<file path="src/rtl/spi_flash_streamer.sv">
// spi_flash_streamer: SPI flash READ sequencer that shifts out command and address,
// then streams the requested number of received bytes as single-cycle strobes.
module spi_flash_streamer #(
   parameter int         AddrWidth = 24,
   parameter int         LenWidth  = 16,
   parameter logic [7:0] CmdRead   = 8'h03
) (
   input  logic                 sclk,
   input  logic                 reset,
   input  logic                 req,
   input  logic [AddrWidth-1:0] req_addr,
   input  logic [LenWidth-1:0]  req_len,
   input  logic                 abort,
   output logic                 busy,
   output logic                 done,
   output logic                 cs_n,
   output logic                 mosi,
   input  logic                 miso,
   output logic [7:0]           byte_data,
   output logic                 byte_valid
);
   localparam int SW = 7 + AddrWidth;

   typedef enum logic [2:0] {IDLE, CMD, ADDR, DATA, END} state_t;

   state_t              state, state_d;
   logic [4:0]          cnt, cnt_d;
   logic [SW-1:0]       sh, sh_d;
   logic [7:0]          rx, rx_d, rx_next, byte_data_d;
   logic [LenWidth-1:0] left, left_d;
   logic                mosi_d, cs_n_d, busy_d, done_d, byte_valid_d;

   assign rx_next = {rx[6:0], miso};

   always_ff @(posedge sclk or posedge reset) begin
      if (reset) begin
         state      <= IDLE;
         cnt        <= '0;
         sh         <= '0;
         rx         <= '0;
         left       <= '0;
         mosi       <= 1'b0;
         cs_n       <= 1'b1;
         busy       <= 1'b0;
         done       <= 1'b0;
         byte_data  <= '0;
         byte_valid <= 1'b0;
      end else begin
         state      <= state_d;
         cnt        <= cnt_d;
         sh         <= sh_d;
         rx         <= rx_d;
         left       <= left_d;
         mosi       <= mosi_d;
         cs_n       <= cs_n_d;
         busy       <= busy_d;
         done       <= done_d;
         byte_data  <= byte_data_d;
         byte_valid <= byte_valid_d;
      end
   end

   always_comb begin
      state_d      = state;
      cnt_d        = cnt;
      sh_d         = sh;
      rx_d         = rx;
      left_d       = left;
      mosi_d       = mosi;
      cs_n_d       = cs_n;
      busy_d       = busy;
      done_d       = 1'b0;
      byte_data_d  = byte_data;
      byte_valid_d = 1'b0;
      case (state)
         IDLE: if (req && !abort) begin
            if (req_len == '0) state_d = END;
            else begin
               state_d = CMD;
               cnt_d   = '0;
               sh_d    = {CmdRead[6:0], req_addr};
               left_d  = req_len;
               busy_d  = 1'b1;
               cs_n_d  = 1'b0;
               mosi_d  = CmdRead[7];
            end
         end
         // cnt counts bits presented after the command MSB; SW of them finish address
         CMD, ADDR: begin
            mosi_d = sh[SW-1];
            sh_d   = sh << 1;
            cnt_d  = cnt + 5'd1;
            if (state == CMD && cnt == 5'd7) state_d = ADDR;
            if (cnt == 5'(SW)) begin
               state_d = DATA;
               cnt_d   = '0;
               mosi_d  = 1'b0;
            end
         end
         DATA: begin
            rx_d  = rx_next;
            cnt_d = cnt + 5'd1;
            if (cnt == 5'd7) begin
               cnt_d        = '0;
               byte_data_d  = rx_next;
               byte_valid_d = 1'b1;
               left_d       = left - 1'b1;
               if (left == LenWidth'(1)) begin
                  cs_n_d  = 1'b1;
                  state_d = END;
               end
            end
         end
         END: begin
            done_d  = 1'b1;
            busy_d  = 1'b0;
            cnt_d   = '0;
            state_d = IDLE;
         end
         default: state_d = IDLE;
      endcase
      // abort discards any byte completing on the same edge
      if (abort && (state == CMD || state == ADDR || state == DATA)) begin
         state_d      = END;
         cs_n_d       = 1'b1;
         mosi_d       = 1'b0;
         cnt_d        = '0;
         byte_valid_d = 1'b0;
         byte_data_d  = byte_data;
         left_d       = left;
      end
   end
endmodule

</file>
<file path="config.mk">
export PLATFORM = asap7
export DESIGN_NAME = spi_flash_streamer
export DESIGN_NICKNAME = d
export VERILOG_FILES = /design/src/rtl/spi_flash_streamer.sv
export SDC_FILE = /design/constraint.sdc
export NUM_CORES = 1
export LEC_CHECK = 0
export ABC_AREA = 0
export BUFFER_PORTS_ARGS = -buffer_cell BUFx4_ASAP7_75t_R
export CAP_MARGIN = 20
export CORE_ASPECT_RATIO = 0.6
export CORE_MARGIN = 1
export CORE_UTILIZATION = 50
export CORNER = WC
export DETAILED_ROUTE_END_ITERATION = 10
export PLACE_DENSITY = 0.74
export SYNTH_ARGS = -nofsm -noshare
export SYNTH_HDL_FRONTEND = slang
export SYNTH_SLANG_ARGS = --single-unit
</file>
<file path="constraint.sdc">
# times in ps, capacitances in fF
create_clock -name sclk -period 670 [get_ports sclk]
set_input_delay 67 -clock sclk [delete_from_list [all_inputs] [get_ports sclk]]
set_output_delay 67 -clock sclk [all_outputs]
set_load 1 [all_outputs]
</file>
<file path="asap7_excerpts/config.mk">
# Some lines of asap7/config.mk
# A value set with ?= is a default, which the design's own settings replace.
export DONT_USE_CELLS          = *x1p*_ASAP7* *xp*_ASAP7*
export DONT_USE_CELLS          += SDF* ICG*
export IO_PLACER_H             ?= M4
export IO_PLACER_V             ?= M5
export PLACE_DENSITY ?= 0.60
export MIN_ROUTING_LAYER       ?= M2
export MIN_CLK_ROUTING_LAYER   ?= M4
export MAX_ROUTING_LAYER       ?= M7
</file>
<file path="asap7_excerpts/tech.lef">
# Some lines of asap7/lef/asap7_tech_1x_201209.lef
LAYER M1
  TYPE ROUTING ;
  DIRECTION VERTICAL ;
  PITCH 0.036 ;
  WIDTH 0.018 ;
END M1
LAYER M2
  TYPE ROUTING ;
  DIRECTION HORIZONTAL ;
  WIDTH 0.018 ;
  PITCH 0.045 0.036 ;
END M2
LAYER M3
  TYPE ROUTING ;
  DIRECTION VERTICAL ;
  PITCH 0.036 ;
  WIDTH 0.018 ;
END M3
LAYER M4
  TYPE ROUTING ;
  DIRECTION HORIZONTAL ;
  PITCH 0.048 ;
  WIDTH 0.024 ;
END M4
LAYER M5
  TYPE ROUTING ;
  DIRECTION VERTICAL ;
  PITCH 0.048 ;
  WIDTH 0.024 ;
END M5
LAYER M6
  TYPE ROUTING ;
  DIRECTION HORIZONTAL ;
  PITCH 0.064 ;
  WIDTH 0.032 ;
END M6
LAYER M7
  TYPE ROUTING ;
  DIRECTION VERTICAL ;
  PITCH 0.064 ;
  WIDTH 0.032 ;
  TYPE ROUTING ;
  DIRECTION VERTICAL ;
END M7
# Some lines of asap7/lef/asap7sc7p5t_28_R_1x_220121a.lef
SITE asap7sc7p5t
  CLASS CORE ;
  SIZE 0.054 BY 0.270 ;
END asap7sc7p5t
</file>
<file path="asap7_excerpts/setRC.tcl">
# Some lines of asap7/setRC.tcl
# kohm/um and fF/um, for estimates until the routed wires are extracted.
set_layer_rc -layer M2 -resistance 4.62311E-02 -capacitance 1.84542E-01
set_layer_rc -layer M3 -resistance 3.63251E-02 -capacitance 1.53955E-01
set_layer_rc -layer M4 -resistance 2.03083E-02 -capacitance 1.89434E-01
set_layer_rc -layer M5 -resistance 1.93005E-02 -capacitance 1.71593E-01
set_layer_rc -layer M6 -resistance 1.18619E-02 -capacitance 1.76146E-01
set_layer_rc -layer M7 -resistance 1.25311E-02 -capacitance 1.47030E-01
set_wire_rc -signal -resistance 3.23151E-02 -capacitance 1.73323E-01
set_wire_rc -clock -resistance 5.13971E-02 -capacitance 1.44549E-01
</file>
<file path="asap7_excerpts/cells.lib">
/* Parts of the Liberty data used for synthesis and timing (excerpt, values as in the source). It
   holds, for a selection of cell families, the type with the most total area after synthesis of the
   first run. Some cells of the worst setup path after synthesis of the first run are included. Some
   of that path's arcs have their delay table, with only the index points near the path's slews and
   loads. Where several tables fit an arc's edges, the slowest sets its delay; tables that set no
   delay on this path are left out. All files have the units and conditions of the first. Other
   cells, attributes and tables are omitted. */
/* asap7/lib/NLDM/asap7sc7p5t_AO_RVT_SS_nldm_211120.lib.gz */
library (asap7sc7p5t_AO_RVT_SS_nldm_211120) {
  delay_model : table_lookup;
  capacitive_load_unit (1,ff);
  leakage_power_unit : "1pW";
  time_unit : "1ps";
  voltage_unit : "1V";
  nom_temperature : 100;
  nom_voltage : 0.63;
  operating_conditions (PVT_0P63V_100C) {
    process : 1;
    temperature : 100;
    voltage : 0.63;
  }
  cell (AOI21x1_ASAP7_75t_R) {
    area : 0.11664;
    leakage_power () {
      value : 1808.77;
    }
    pin (Y) {
      direction : output;
      function : "(!A1 * !B) + (!A2 * !B)";
      max_capacitance : 23.04;
    }
    pin (A1) {
      direction : input;
      capacitance : 1.02945;
    }
    pin (A2) {
      direction : input;
      capacitance : 0.885352;
    }
    pin (B) {
      direction : input;
      capacitance : 1.06635;
    }
  }
}
/* asap7/lib/NLDM/asap7sc7p5t_INVBUF_RVT_SS_nldm_220122.lib.gz */
library (asap7sc7p5t_INVBUF_RVT_SS_nldm_211120) {
  lu_table_template (delay_template_7x7_x1) {
    variable_1 : input_net_transition;
    variable_2 : total_output_net_capacitance;
  }
  cell (BUFx6f_ASAP7_75t_R) {
    area : 0.1458;
    pin (Y) {
      direction : output;
      function : "A";
      max_capacitance : 184.32;
      timing () {
        related_pin : "A";
        timing_sense : positive_unate;
        timing_type : combinational;
        cell_fall (delay_template_7x7_x1) {
          index_1 ("20, 40, 80");
          index_2 ("5.76, 11.52, 23.04");
          values ( \
            "32.1925, 37.8381, 47.8333", \
            "39.0962, 44.7122, 54.6717", \
            "49.4843, 55.4354, 65.6246" \
          );
        }
      }
    }
    pin (A) {
      direction : input;
      capacitance : 1.11924;
    }
  }
  cell (INVx2_ASAP7_75t_R) {
    area : 0.05832;
    pin (Y) {
      direction : output;
      function : "!A";
      max_capacitance : 92.16;
      timing () {
        related_pin : "A";
        timing_sense : negative_unate;
        timing_type : combinational;
        cell_fall (delay_template_7x7_x1) {
          index_1 ("80, 160, 320");
          index_2 ("5.76, 11.52");
          values ( \
            "43.3065, 60.842", \
            "59.2652, 84.1483", \
            "81.2322, 115.708" \
          );
        }
      }
    }
    pin (A) {
      direction : input;
      capacitance : 1.10936;
    }
  }
}
/* asap7/lib/NLDM/asap7sc7p5t_OA_RVT_SS_nldm_211120.lib.gz */
library (asap7sc7p5t_OA_RVT_SS_nldm_211120) {
  lu_table_template (delay_template_7x7_x1) {
    variable_1 : input_net_transition;
    variable_2 : total_output_net_capacitance;
  }
  cell (OA21x2_ASAP7_75t_R) {
    area : 0.10206;
    pin (Y) {
      direction : output;
      function : "(A1 * B) + (A2 * B)";
      max_capacitance : 92.16;
      timing () {
        related_pin : "B";
        timing_sense : positive_unate;
        timing_type : combinational;
        when : "(A1 * !A2)";
        cell_rise (delay_template_7x7_x1) {
          index_1 ("10, 20, 40, 80");
          index_2 ("1.44, 2.88");
          values ( \
            "32.7354, 38.5181", \
            "35.238, 41.0318", \
            "40.1875, 45.9779", \
            "48.4416, 54.4008" \
          );
        }
      }
    }
    pin (A1) {
      direction : input;
      capacitance : 0.513005;
    }
    pin (A2) {
      direction : input;
      capacitance : 0.542924;
    }
    pin (B) {
      direction : input;
      capacitance : 0.531608;
    }
  }
}
/* asap7/lib/NLDM/asap7sc7p5t_SEQ_RVT_SS_nldm_220123.lib */
library (asap7sc7p5t_SEQ_RVT_SS_nldm_220123) {
  lu_table_template (delay_template_7x7) {
    variable_1 : input_net_transition;
    variable_2 : total_output_net_capacitance;
  }
  cell (DFFASRHQNx1_ASAP7_75t_R) {
    area : 0.37908;
    leakage_power () {
      value : 4004.39;
    }
    pin (QN) {
      direction : output;
      function : "IQN";
      max_capacitance : 46.08;
      timing () {
        related_pin : "CLK";
        timing_sense : non_unate;
        timing_type : rising_edge;
        cell_rise (delay_template_7x7) {
          index_1 ("5, 10");
          index_2 ("1.44, 2.88, 5.76");
          values ( \
            "83.5419, 97.0244, 119.339", \
            "85.3986, 98.8772, 121.191" \
          );
        }
      }
    }
    pin (CLK) {
      direction : input;
      capacitance : 0.433982;
    }
    pin (D) {
      direction : input;
      capacitance : 0.527811;
    }
    pin (RESETN) {
      direction : input;
      capacitance : 0.704025;
    }
    pin (SETN) {
      direction : input;
      capacitance : 1.02641;
    }
    ff (IQN,IQNN) {
      clear : "!SETN";
      clocked_on : "CLK";
      next_state : "!D";
      preset : "!RESETN";
    }
  }
}
/* asap7/lib/NLDM/asap7sc7p5t_SIMPLE_RVT_SS_nldm_211120.lib.gz */
library (asap7sc7p5t_SIMPLE_RVT_SS_nldm_211120) {
  lu_table_template (delay_template_7x7_x1) {
    variable_1 : input_net_transition;
    variable_2 : total_output_net_capacitance;
  }
  cell (AND3x1_ASAP7_75t_R) {
    area : 0.08748;
    pin (Y) {
      direction : output;
      function : "(A * B * C)";
      max_capacitance : 46.08;
      timing () {
        related_pin : "C";
        timing_sense : positive_unate;
        timing_type : combinational;
        cell_fall (delay_template_7x7_x1) {
          index_1 ("20, 40");
          index_2 ("2.88, 5.76");
          values ( \
            "39.0076, 53.1707", \
            "45.5834, 59.8117" \
          );
        }
      }
    }
    pin (A) {
      direction : input;
      capacitance : 0.548668;
    }
    pin (B) {
      direction : input;
      capacitance : 0.511133;
    }
    pin (C) {
      direction : input;
      capacitance : 0.510343;
    }
  }
  cell (AND4x1_ASAP7_75t_R) {
    area : 0.10206;
    leakage_power () {
      value : 1383.4;
    }
    pin (Y) {
      direction : output;
      function : "(A * B * C * D)";
      max_capacitance : 46.08;
    }
    pin (A) {
      direction : input;
      capacitance : 0.553061;
    }
    pin (B) {
      direction : input;
      capacitance : 0.510941;
    }
    pin (C) {
      direction : input;
      capacitance : 0.507309;
    }
    pin (D) {
      direction : input;
      capacitance : 0.526481;
    }
  }
  cell (NAND2x1_ASAP7_75t_R) {
    area : 0.08748;
    leakage_power () {
      value : 1019.9;
    }
    pin (Y) {
      direction : output;
      function : "(!A) + (!B)";
      max_capacitance : 46.08;
      timing () {
        related_pin : "B";
        timing_sense : negative_unate;
        timing_type : combinational;
        cell_rise (delay_template_7x7_x1) {
          index_1 ("5, 10, 20, 40");
          index_2 ("0.72, 1.44, 2.88, 5.76, 11.52");
          values ( \
            "12.3744, 17.2705, 26.6898, 45.2205, 82.0822", \
            "13.9611, 18.9133, 28.3629, 46.9443, 83.8282", \
            "17.548, 22.3197, 31.8669, 50.5575, 87.4359", \
            "23.1055, 29.3877, 39.2225, 57.8283, 94.6082" \
          );
        }
      }
    }
    pin (A) {
      direction : input;
      capacitance : 0.924899;
    }
    pin (B) {
      direction : input;
      capacitance : 0.924444;
    }
  }
}
</file>
# [Word-level counts from Yosys, hierarchy flattened]
# Index checks and enable logic that the tools add are counted.
# W data, S select, Z words.
[word_totals] reg_bits=75 latchBits=0 ram_bits=0 mem_bits_ro=0 in_bits=45 elab_cells=89 n_memories=0
[op_classes] addsub=2 multipliers=0 div=0 n_lt_le_gt_ge=0 n_eq_ne=15 shifts=0 mux=37 bitwise=1 reduce_logical=23
[op_table] cell="$mux W31" n=2
[op_table] cell="$pmux W31 S2" n=1
[op_table] cell="$mux W16" n=3
[op_table] cell="$pmux W16 S2" n=1
[op_table] cell="$mux W5" n=5
[op_table] cell="$mux W3" n=7
[op_table] cell="$pmux W5 S4" n=1
[op_table] cell="$eq A16 B1 Y1 const B" n=1
[op_table] cell="$logic_not A16 Y1" n=1
[op_table] cell="$sub A16 B1 Y16 const B" n=1
[op_table] cell="$reduce_and A3 Y1" n=5
[op_table] cell="$mux W1" n=13
[op_table] cell="$reduce_and A5 Y1" n=2
[op_table] cell="$pmux W3 S3" n=1
[op_table] cell="$eq A3 B2 Y1 const B" n=2
[op_table] cell="$ne A2 B2 Y1 const B" n=3
[op_table] cell="$ne A3 B2 Y1 const B" n=2
[op_table] cell="$ne A3 B3 Y1 const B" n=2
[op_table] cell="$pmux W1 S2" n=3
[op_table] cell="$reduce_bool A2 Y1" n=3
[op_table] cell="$reduce_bool A3 Y1" n=2
[op_table] cell="$add A5 B1 Y5 const B" n=1
[op_table] cell="$eq A5 B3 Y1 const B" n=1
[op_table] cell="$eq A5 B5 Y1 const B" n=1
[op_table] cell="other kinds (11)" n=14

# [Logic depth before layout (Yosys ltp)]
# Gate-level depths: netlist of the first run.
[depth] word_depth=6 ltp_mapped=8 depth_no_buf=6

# [Worst setup path after synthesis of the first run]
# Ideal clock, no wire load.
[synth_timing] kind="flip-flop to flip-flop" from="register state[0]" to="register byte_data[7]" arrival_ps=414.8 slack_ps=221.2 stages_incl_launch_ff=9 n_path_buf=2 synth_period_minus_slack_ps=448.8 cell_sequence="DFFASRHQNx1 -> BUFx4f -> NOR2x2 -> AND3x1 -> NAND2x1 -> INVx2 -> BUFx6f -> NAND2x1 -> OA21x2"
[synth_between] elab_chain_cells=6 word_cells_on_any_way=8 classes_between="eq/ne: 3; bitwise: 1; reduce/logical: 4"
[synth_lines] item="start, declared" line="26" rtl="state_t state, state_d;"
[synth_lines] item="start signal, assigned" line="49" rtl="state <= state_d;"
[synth_lines] item="$eq A3 B1 Y1 or $eq A3 B2 Y1 (tied branches)" line="123" rtl="if (abort && (state == CMD || state == ADDR || state == DATA)) begin"
[synth_lines] item="$logic_or A1 B1 Y1 (2 in a row)" line="123"
[synth_lines] item="$logic_and A1 B1 Y1" line="123"
[synth_lines] item="$not A1 Y1 (no source line)"
[synth_lines] item="$reduce_and A3 Y1 (no source line) (*)"
[synth_lines] item="end signal, assigned" line="58" rtl="byte_data <= byte_data_d;"
[synth_lines] item="end, declared" line="19" rtl="output logic [7:0] byte_data,"
# Every way passes the cells marked *; elsewhere a longest branch is shown, timed or not.
# A chain may end at the register's enable or synchronous reset.

# [Final worst setup path of the first run]
[layout_timing] from="register state[0]" to="register sh[0]"
[layout_between] elab_chain_cells=4 word_cells_on_any_way=9 classes_between="eq/ne: 4; mux: 1; reduce/logical: 4"
[layout_lines] item="$eq A3 B1 Y1 or $eq A3 B2 Y1 (tied branches)" line="75" rtl="case (state)"
[layout_lines] item="$reduce_or A2 Y1" line="75"
[layout_lines] item="$reduce_bool A2 Y1 (no source line)"
[layout_lines] item="$reduce_and A3 Y1 (no source line)"
[layout_lines] item="end signal, assigned" line="39" rtl="sh <= '0;"
[layout_lines] item="end signal, assigned" line="51" rtl="sh <= sh_d;"
[layout_lines] item="end, declared" line="28" rtl="logic [SW-1:0] sh, sh_d;"
# Several ways; a longest one is shown, not always the timed one.

# [Use of the excerpt's cells after synthesis of the first run]
[synth_cell_usage] lib_cell="DFFASRHQNx1" n=75 area_um2=28.431
[synth_cell_usage] lib_cell="AOI21x1" n=35 area_um2=4.082
[synth_cell_usage] lib_cell="NAND2x1" n=40 area_um2=3.499
[synth_cell_usage] lib_cell="AND4x1" n=27 area_um2=2.756
[synth_cell_usage] lib_cell="AND3x1" n=22 area_um2=1.925
[synth_cell_usage] lib_cell="OA21x2" n=16 area_um2=1.633
[synth_cell_usage] lib_cell="BUFx6f" n=4 area_um2=0.583
[synth_cell_usage] lib_cell="INVx2" n=1 area_um2=0.058
[synth_cell_usage] lib_cell="types not in the excerpt (28)" n=216 area_um2=19.975
[synth_cell_usage] lib_cell="all cells" n=436 area_um2=62.942

# [Slew, load and delay along the worst setup path after synthesis of the first run]
# Ideal clock, no wire load.
[synth_path_start] kind="flip-flop to flip-flop" launch_clock_arrival_ps=0.0
[synth_arcs] lib_cell="DFFASRHQNx1" arc="CLK -> QN" edge_in_out="rise -> rise" in_slew_ps=0.0 load_fF=1.87 arc_delay_ps=85.7
[synth_arcs] lib_cell="BUFx4f" arc="A -> Y" edge_in_out="rise -> rise" in_slew_ps=47.8 load_fF=7.08 arc_delay_ps=44.8
[synth_arcs] lib_cell="NOR2x2" arc="A -> Y" edge_in_out="rise -> fall" in_slew_ps=31.7 load_fF=3.88 arc_delay_ps=27.8
[synth_arcs] lib_cell="AND3x1" arc="C -> Y" edge_in_out="fall -> fall" in_slew_ps=30.5 load_fF=3.28 arc_delay_ps=44.4
[synth_arcs] lib_cell="NAND2x1" arc="B -> Y" edge_in_out="fall -> rise" in_slew_ps=37.1 load_fF=7.15 arc_delay_ps=65.6
[synth_arcs] lib_cell="INVx2" arc="A -> Y" edge_in_out="rise -> fall" in_slew_ps=113.1 load_fF=6.66 arc_delay_ps=53.1
[synth_arcs] lib_cell="BUFx6f" arc="A -> Y" edge_in_out="fall -> fall" in_slew_ps=58.2 load_fF=5.78 arc_delay_ps=43.9
[synth_arcs] lib_cell="NAND2x1" arc="B -> Y" edge_in_out="fall -> rise" in_slew_ps=18.7 load_fF=0.53 arc_delay_ps=15.8
[synth_arcs] lib_cell="OA21x2" arc="B -> Y" edge_in_out="rise -> rise" in_slew_ps=27.9 load_fF=0.53 arc_delay_ps=33.5
[synth_path_end] arrival_ps=414.8 t_required_ps=636.0 slack_ps=221.2

==> flow_metrics.tcl, run 1 <==
set metrics [dict create \
    gp_congestion 0.593 \
    finalNetCount 604 \
    clock_skew_ps 5.84 \
    slowest_stage "DFFASRHQNx1" \
    wl_per_cell_um 1.98 \
    drtIter0Drc 167 \
    cts_tree "built" \
    syn_to_final_growth_pct 17.6 \
    route.m3.wl_um 535 \
    grt-ovfl-total 0 \
    num_rows 31 \
    grt_max_degree 51 \
    slew_viol_final 0 \
    first_pass_iters 5 \
    dr_wl_m4_um 155 \
    die_h_um 10.7 \
    fin_ws_ps 113 \
    dpl.cell_count 610 \
    nFillCells 655 \
    synthTopCellsByArea "DFFASRHQNx1 (45%), AOI21x1 (6.5%), NAND2x1 (5.6%)" \
    io_pins 58 \
    chipWidth_um 16.5 \
    crit_path_end_kind "register" \
    worstMarginPinSlew_ps 224 \
    first_global_vias 4186 \
    yosys_warnings 1 \
    synth_top_cell_area_share_pct 45.2 \
    synth-simple-area-share_pct 23.6 \
    pwr_density_cell_nw_per_um2 7860 \
    synth-async-reset-ratio_pct 100 \
    vdd_drop_max_mv 4.20 \
    crit_top_cell "AO21x1" \
    hp-class "in2reg" \
    slew_headroom_pct 29.9 \
    cts_buffers 9 \
    critPathBufInv 1 \
    synth_cells 436 \
    crit_path_max_fanout 27 \
    status "finished, final reports clean" \
    cts_setup_buffers 0 \
    synth_comb_area_leader "compound AO/OA/AOI/OAI gates" \
    cp_data_required_time_ps 734 \
    synth_area_per_cell_sq_um 0.144 \
    endpoint "sh[0]" \
    layout.cells.non_filler 626 \
    combinationalPowerShare_pct 52.2 \
    power.internal_mw 0.337 \
    power_mw 0.582 \
    finalCriticalPeriod_ps 557 \
    synth_flop_cell "DFFASRHQNx1" \
    wirelength_m2_um 500 \
    cp_cell_sequence "NAND2x1, OR2x2, AO21x1, BUFx2, AND5x1, AO21x1" \
    fmax_mhz 1800 \
    final_cell_mix "DFFASRHQNx1 (75), TIEHIx1 (75), BUFx4 (66)" \
    worstSetupPathType "reg2reg" \
    seqPwrFrac_pct 35.3 \
    critical_path.top_delay_family "simple AND/OR/NAND/NOR gates" \
    clock_latency_ps 92 \
    synthAdderAreaFrac_pct 0 \
    p_leak_nw 704 \
    ys_seq_area_share_pct 45.2 \
    vias_per_cell 7.41 \
    critPathMaxStageDelay_ps 158 \
    globalRouteTotalUtil_pct 8.96 \
    cts_resized 0 \
    whs_ps 16.8 \
    clkTransAtPathRegs_ps 36 \
    cts_root_buffer "BUFx4" \
    r2r-end "sh[0]" \
    start_util_pct 52.2 \
    final_area_sq_um 74.0 \
    fin_crit_sh_pct 83.1 \
    ys_types 36 \
    hold_viol 0 \
    worstPathArrival_ps 621 \
    core-area_sq_um 121 \
    drcViolationCount 0 \
    setup_viol 0 \
    grt_pass1_wl_um 2040 \
    synth_xor_area_share_pct 0.255 \
    synth_compound_area_share_pct 23.7 \
    rsz0062_at_grt "false" \
    cts-htree-levels 3 \
    port_buffers 57 \
    place_area_sq_um 72.1 \
    clk_path_buf_depth 2 \
    antennaDiodeCount 0 \
    yosysTopAreaCell "DFFASRHQNx1" \
    vias 4637 \
    worst-r2r-cell-count 6 \
    reg2reg_from "state[0]" \
    cap_violations 0 \
    place_ws_ps 124 \
    drive_above_1_share_pct 25.5 \
    dp_hpwl_um 872 \
    startpoint_type "register" \
    critPathLaunch "state[0]" \
    path_depth 6 \
    tns_ps 0 \
    p_clk_share_pct 12.5 \
    wl_um 1240 \
    switchingPower_mw 0.244 \
    ant_nets 0 \
    fin_util_pct 61.3 \
    fp.dieArea_sq_um 176 \
    ff2ff_setup_slack_ps 113 \
    hold_buffers 0 \
    clock_sinks 75 \
    ys_ff_latch 75 \
    sw_frac_of_total_pct 41.9 \
    syn_area_sq_um 62.9 \
]
==> cell type report <==
cell class,count,area (sq um),share of cell area (%)
multi-input cells,285,29.9,40.4
well taps,62,1.81,2.44
clock inverters,4,0.365,0.493
flip-flops and latches,75,28.4,38.4
repair buffers,67,6.63,8.96
clock buffers,12,1.50,2.03
tie cells,75,3.28,4.43
inverters,46,2.06,2.78
==> flip-flops by register name (all words and copies together) (netlist names), 3 cells and up <==
signal	flops
byte_data	8
sh	31
rx	7
cnt	5
left	16
state	3
==> per-layer routing <==
metal  part of all wire, %  global-route usage (%)
M5                     3.6                    2.30
M3                      43                    14.8
M7                       0                       0
M2                      40                    24.2
M4                      13                    3.26
M6                       0                       0
==> synthesized netlist by cell type (2+ instances only) <==
master        n
OAI22x1       5
NOR2x1       11
AND4x1       27
NAND2x2       2
AND3x1       22
INVx1        45
BUFx6f        4
OR5x1         2
AO21x1       28
OAI21x1       7
OR4x1         8
NAND2x1      40
NAND3x1       2
BUFx3         4
DFFASRHQNx1  75
AO22x1       11
OA21x2       16
AOI21x1      35
OA211x2       4
AO221x1       3
BUFx2        20
AND5x1        6
AND2x2        8
AO32x1        8
AOI22x1       9
OR2x2        24
==> worst min-delay path by stage <==
stage | slack, ps | depth (start not counted) | from | to
3_3_place_gp | 82 | 1 | sh[21] | sh[21]
6_report | 17 | 2 | miso | rx[0]
3_5_place_dp | 83 | 1 | sh[5] | sh[5]
2_1_floorplan | 77 | 2 | req_len[7] | left[7]
4_1_cts | 14 | 2 | miso | rx[0]
5_1_grt | 10 | 2 | miso | rx[0]
==> kinds of logic after synthesis <==
group,after synthesis
flops,75
buf+inv,75
xor+xnor,1
other cells,1
simple gates,155
compound gates,129
==> worst reg2reg max path: stages (launching register included) <==
cell         delay [ps]
DFFASRHQNx1         158
NAND2x1              77
OR2x2                54
AO21x1               39
BUFx2                90
AND5x1               83
AO21x1               28
==> power groups by stage <==
| stage | clock (mW) | sequential [mW] | combinational, mW |
|---|---|---|---|
| after floorplan | 0 | 0.196 | 0.282 |
| after global placement | 0 | 0.207 | 0.298 |
| after detailed placement | 0 | 0.207 | 0.302 |
| after CTS | 0.0740 | 0.205 | 0.302 |
| after global routing | 0.0775 | 0.208 | 0.320 |
| final | 0.0729 | 0.205 | 0.304 |
Power figures use the tool's default switching activity.
==> inputs of run 2 (changes only) <==
- ABC_AREA: 0 -> 1
- PLACE_DENSITY: 0.74 -> 0.73
- clock period: 670 -> 580 ps (I/O delays scaled with it)
==> flow_metrics.tcl, run 2 <==
set metrics [dict create \
    cts_tree "built" \
    yosys_warnings 1 \
    worst-r2r-cell-count 8 \
    crit_path_end_kind "register" \
    grt-ovfl-total 0 \
    cts_resized 0 \
    cp_data_required_time_ps 644 \
    ys_seq_area_share_pct 42.7 \
    synth-simple-area-share_pct 25.6 \
    vias_per_cell 6.77 \
    antennaDiodeCount 0 \
    synth_cells 477 \
    yosysTopAreaCell "DFFASRHQNx1" \
    drive_above_1_share_pct 25.4 \
    startpoint_type "register" \
    power.internal_mw 0.394 \
    layout.cells.non_filler 682 \
    sw_frac_of_total_pct 44.8 \
    io_pins 58 \
    ys_ff_latch 75 \
    clkTransAtPathRegs_ps 38 \
    synth_area_per_cell_sq_um 0.139 \
    worstPathArrival_ps 584 \
    hold_viol 0 \
    chipWidth_um 16.9 \
    worstSetupPathType "reg2reg" \
    fin_crit_sh_pct 89.7 \
    top_layer "M5" \
    globalRouteTotalUtil_pct 8.67 \
    regMostFlops "sh" \
    wirelength_m2_um 558 \
    switchingPower_mw 0.320 \
    whs_ps 6.31 \
    synthTopCellsByArea "DFFASRHQNx1 (43%), NOR2x1 (9.7%), NAND2x1 (7.9%)" \
    rsz0062_at_grt "false" \
    port_buffers 57 \
    grt_pass1_wl_um 2070 \
    fp.dieArea_sq_um 185 \
    first_pass_iters 3 \
    yosys-top-cells-count "DFFASRHQNx1 (75), NOR2x1 (74), NAND2x1 (60), AO21x1 (49), INVx1 (45)" \
    clk_path_buf_depth 2 \
    synth_flop_cell "DFFASRHQNx1" \
    hp-class "in2reg" \
    wl_per_cell_um 1.86 \
    drcViolationCount 0 \
    finalCriticalPeriod_ps 520 \
    cap_violations 0 \
    min_from "req_addr[0]" \
    route.m3.wl_um 514 \
    worstMarginPinSlew_ps 239 \
    core-area_sq_um 128 \
    dpl.cell_count 665 \
    slew_viol_final 0 \
    cts_setup_buffers 0 \
    syn_area_sq_um 66.5 \
    reg.largest.list "sh (31), left (16), byte_data (8)" \
    dr_wl_m4_um 146 \
    synthAdderAreaFrac_pct 0 \
    ff2ff_setup_slack_ps 60 \
    finalNetCount 658 \
    dp_hpwl_um 966 \
    fmax_mhz 1920 \
    yosysMostFrequentCell "DFFASRHQNx1" \
    seqPwrFrac_pct 32.8 \
    p_leak_nw 738 \
    vdd_drop_max_mv 2.90 \
    multi_input_area_sq_um 33.6 \
    clock_skew_ps 6.57 \
    critPathLaunch "state[1]" \
    status "finished, final reports clean" \
    crit_path_max_fanout 15 \
    nFillCells 702 \
    setup_viol 0 \
    combinationalPowerShare_pct 56.4 \
    cts_buffers 9 \
    synth_top_cell_area_share_pct 42.7 \
    gp_congestion 0.573 \
    ys_types 29 \
    p_clk_share_pct 10.7 \
    final_cell_mix "DFFASRHQNx1 (75), TIEHIx1 (75), NOR2x1 (74)" \
    synth-async-reset-ratio_pct 100 \
    pwr_density_cell_nw_per_um2 9150 \
    slew_headroom_pct 25.4 \
    clock_sinks 75 \
    syn_to_final_growth_pct 17.5 \
    tns_ps 0 \
    synth_xor_area_share_pct 2.41 \
    fin_util_pct 60.9 \
    grt_max_degree 49 \
    first_global_vias 4245 \
    clock_latency_ps 93 \
    start_util_pct 51.9 \
    cts-htree-levels 3 \
    die_h_um 10.9 \
    final-seq-area_sq_um 28.4 \
    ant_nets 0 \
    num_rows 32 \
    reg2reg_from "state[1]" \
    vias 4617 \
    synth_comb_area_leader "simple AND/OR/NAND/NOR gates" \
    drtIter0Drc 94 \
    wl_um 1270 \
    synth_compound_area_share_pct 22.5 \
    largest_reg_flops 31 \
    cts_root_buffer "BUFx4" \
    holdPathStages 3 \
]
==> run 2: cell count changes in the layout (fill, tap and decap cells not counted), sizes merged, moves of 21 or more <==
cell | before | now
NOR2 | 12 | 77
NAND2 | 42 | 66
OR2 | 24 | 0
AO21 | 28 | 49
AND4 | 27 | 0
OAI21 | 7 | 31
==> run 2: per-stage QoR <==
stage	total power [mW]	setup slack [ps]	cell area, sq um
after floorplan	0.612	63.6	69.8
after global placement	0.633	83.1	76.5
after detailed placement	0.640	63.6	76.5
after CTS	0.717	58.4	78.1
after global routing	0.744	32.9	78.1
final	0.715	59.7	78.1
==> run 2: per-layer routing <==
| metal | track usage, % | vias up |
|---|---|---|
| M2 | 23.8 | 2549 |
| M1 | - | 1736 |
| M6 | 0 | 0 |
| M5 | 2.64 | 0 |
| M7 | 0 | - |
| M4 | 3.26 | 48 |
| M3 | 13.6 | 284 |
==> run 2: critical path, stage by stage (launching register included) <==
cell	delay, ps
DFFASRHQNx1	125
NAND2x2	58
NOR2x2	43
OAI21x1	32
OAI21x1	42
NOR2x1	71
BUFx6f	64
NOR2x1	27
AOI21x1	21
==> run 2: final cells by class <==
type / instances / area share (%)
tie cells: 75 / 4.20
clock buffers: 11 / 1.49
repair buffers: 70 / 9.07
flip-flops and latches: 75 / 36.4
inverters: 50 / 2.93
clock inverters: 5 / 0.578
well taps: 64 / 2.39
multi-input cells: 332 / 43.0
==> run 2: logic make-up after synthesis <==
| logic type | Yosys count |
|---|---|
| simple gates | 181 |
| flops | 75 |
| buf+inv | 69 |
| compound gates | 141 |
| other cells | 1 |
| xor+xnor | 10 |
==> run 2: repair_timing <==
item / in CTS / in global routing
hold endpoints to repair: 1 / 0
endpoints found under the setup margin: 0 / 0
hold buffers: 1 / 0
==> run 2: worst paths after layout <==
| check | end |
|---|---|
| min in group asynchronous | rx[1] |
| worst min-delay path | sh[0] |
| max in group asynchronous | byte_data[7] |
| worst min register to register | sh[24] |
| worst max register to register | left[12] |
| worst max-delay path | left[12] |
==> run 2: power groups by stage <==
| stage | logic [mW] | clock network (mW) | registers (mW) |
|---|---|---|---|
| global placement | 0.397 | 0 | 0.237 |
| detailed placement | 0.402 | 0 | 0.237 |
| floorplan | 0.381 | 0 | 0.232 |
| CTS | 0.404 | 0.0779 | 0.235 |
| finish | 0.404 | 0.0767 | 0.235 |
| global route | 0.425 | 0.0810 | 0.238 |
==> inputs of run 3 (changes only) <==
- CTS_BUF_LIST: not set -> BUFx4_ASAP7_75t_R BUFx8_ASAP7_75t_R
==> flow_metrics.tcl, run 3 (synthesis gave the netlist of run 2 again) <==
set metrics [dict create \
    clock_sinks 75 \
    dp_hpwl_um 966 \
    cp_data_required_time_ps 644 \
    slew_viol_final 0 \
    tns_ps 0 \
    reg.largest.list "sh (31), left (16), byte_data (8)" \
    status "finished, final reports clean" \
    cts_root_buffer "BUFx4" \
    cts-htree-levels 3 \
    core-area_sq_um 128 \
    globalRouteTotalUtil_pct 8.69 \
    port_buffers 57 \
    chipWidth_um 16.9 \
    grt-ovfl-total 0 \
    fin_util_pct 60.9 \
    p_leak_nw 739 \
    io_pins 58 \
    cts_buffers 9 \
    die_h_um 10.9 \
    setup_viol 0 \
    vdd_drop_max_mv 2.90 \
    num_rows 32 \
    power_mw 0.717 \
    antennaDiodeCount 0 \
    drive_above_1_share_pct 25.4 \
    startpoint_type "register" \
    clock_skew_ps 6.73 \
    layout.cells.non_filler 682 \
    fp.dieArea_sq_um 185 \
    dpl.cell_count 665 \
    start_util_pct 51.9 \
    first_pass_iters 3 \
    cap_violations 0 \
    finalCriticalPeriod_ps 521 \
    final_cell_mix "DFFASRHQNx1 (75), TIEHIx1 (75), NOR2x1 (74)" \
    rsz0062_at_grt "false" \
    clock_latency_ps 94 \
    hold_viol 0 \
    syn_to_final_growth_pct 17.5 \
    cp_cell_sequence "NAND2x2, NOR2x2, OAI21x1, OAI21x1, NOR2x1, BUFx6f, NOR2x1, AOI21x1" \
    wl_um 1270 \
    critPathMaxStageDelay_ps 125 \
    ant_nets 0 \
    fmax_mhz 1920 \
    clkTransAtPathRegs_ps 38 \
    slew_headroom_pct 25.9 \
    cts_tree "built" \
    crit_path_max_fanout 15 \
    vias_per_cell 6.73 \
    critPathLaunch "state[1]" \
    grt_pass1_wl_um 2070 \
    worstMarginPinSlew_ps 237 \
    clk_path_buf_depth 2 \
    gp_congestion 0.573 \
    nFillCells 701 \
    reg2reg_from "state[1]" \
    whs_ps 6.52 \
    finalNetCount 658 \
    worstPathArrival_ps 585 \
    pwr_density_cell_nw_per_um2 9170 \
    drcViolationCount 0 \
    regMostFlops "sh" \
    crit_path_end_kind "register" \
    multi_input_area_sq_um 33.6 \
    final-seq-area_sq_um 28.4 \
    wl_per_cell_um 1.86 \
    vias 4588 \
    min_from "req_addr[0]" \
    worstSetupPathType "reg2reg" \
    fin_crit_sh_pct 89.8 \
    grt_max_degree 49 \
    drtIter0Drc 103 \
    largest_reg_flops 31 \
    first_global_vias 4242 \
    hp-class "in2reg" \
    slowest_stage "DFFASRHQNx1" \
]
## run 3: cell types whose count changed in the layout (fill, tap and decap cells not counted)
cell / change
BUFx4: +1
BUFx2: -1
## run 3: what timing repair did
action,in CTS,in global routing
hold endpoints to repair,1,0
setup buffers,0,0
endpoints found under the setup margin,0,0
hold buffers,1,0
resized for setup,0,0
## run 3: layout make-up
type                    instances  area share (%)
clock inverters                 5           0.578
well taps                      64            2.39
multi-input cells             332            43.0
inverters                      50            2.93
repair buffers                 70            9.06
clock buffers                  11            1.53
tie cells                      75            4.20
flip-flops and latches         75            36.4
## run 3: worst paths after layout
kind                       cells after the start  endpoint  slack [ps]
min in group asynchronous                      2     rx[1]          23
min                                            3     sh[0]           7
max                                            8  left[12]          59
max in group asynchronous                      3  state[1]         402
max reg2reg                                    8  left[12]          59
min reg2reg                                    1    sh[24]          85
## run 3: through the flow
stage | setup slack, ps | area (sq um)
finish | 59.3 | 78.2
global route | 32.9 | 78.2
CTS | 58.4 | 78.2
detailed placement | 63.6 | 76.5
global placement | 83.1 | 76.5
floorplan | 63.6 | 69.8
## run 3: where the power goes
| group | internal, mW | switching (mW) | total (mW) | leakage [nW] |
|---|---|---|---|---|
| sequential | 0.187 | 0.0477 | 0.235 | 173 |
| combinational | 0.176 | 0.227 | 0.404 | 539 |
| clock | 0.0326 | 0.0452 | 0.0778 | 27.2 |
| total | 0.395 | 0.320 | 0.717 | 739 |
## run 3: layer usage
| layer | wire, um | track usage, % | vias to the layer above |
|---|---|---|---|
| M1 | - | - | 1736 |
| M4 | 148 | 3.26 | 46 |
| M6 | 0 | 0 | 0 |
| M7 | 0 | 0 | - |
| M2 | 555 | 23.9 | 2534 |
| M5 | 46 | 2.64 | 0 |
| M3 | 518 | 13.6 | 272 |
## run 3: critical path, delay by kind of cell, from the launching register on
family / cells / cell delay, ps
buf+inv: 1 / 64
flops: 1 / 125
simple gates: 4 / 199
compound gates: 3 / 96
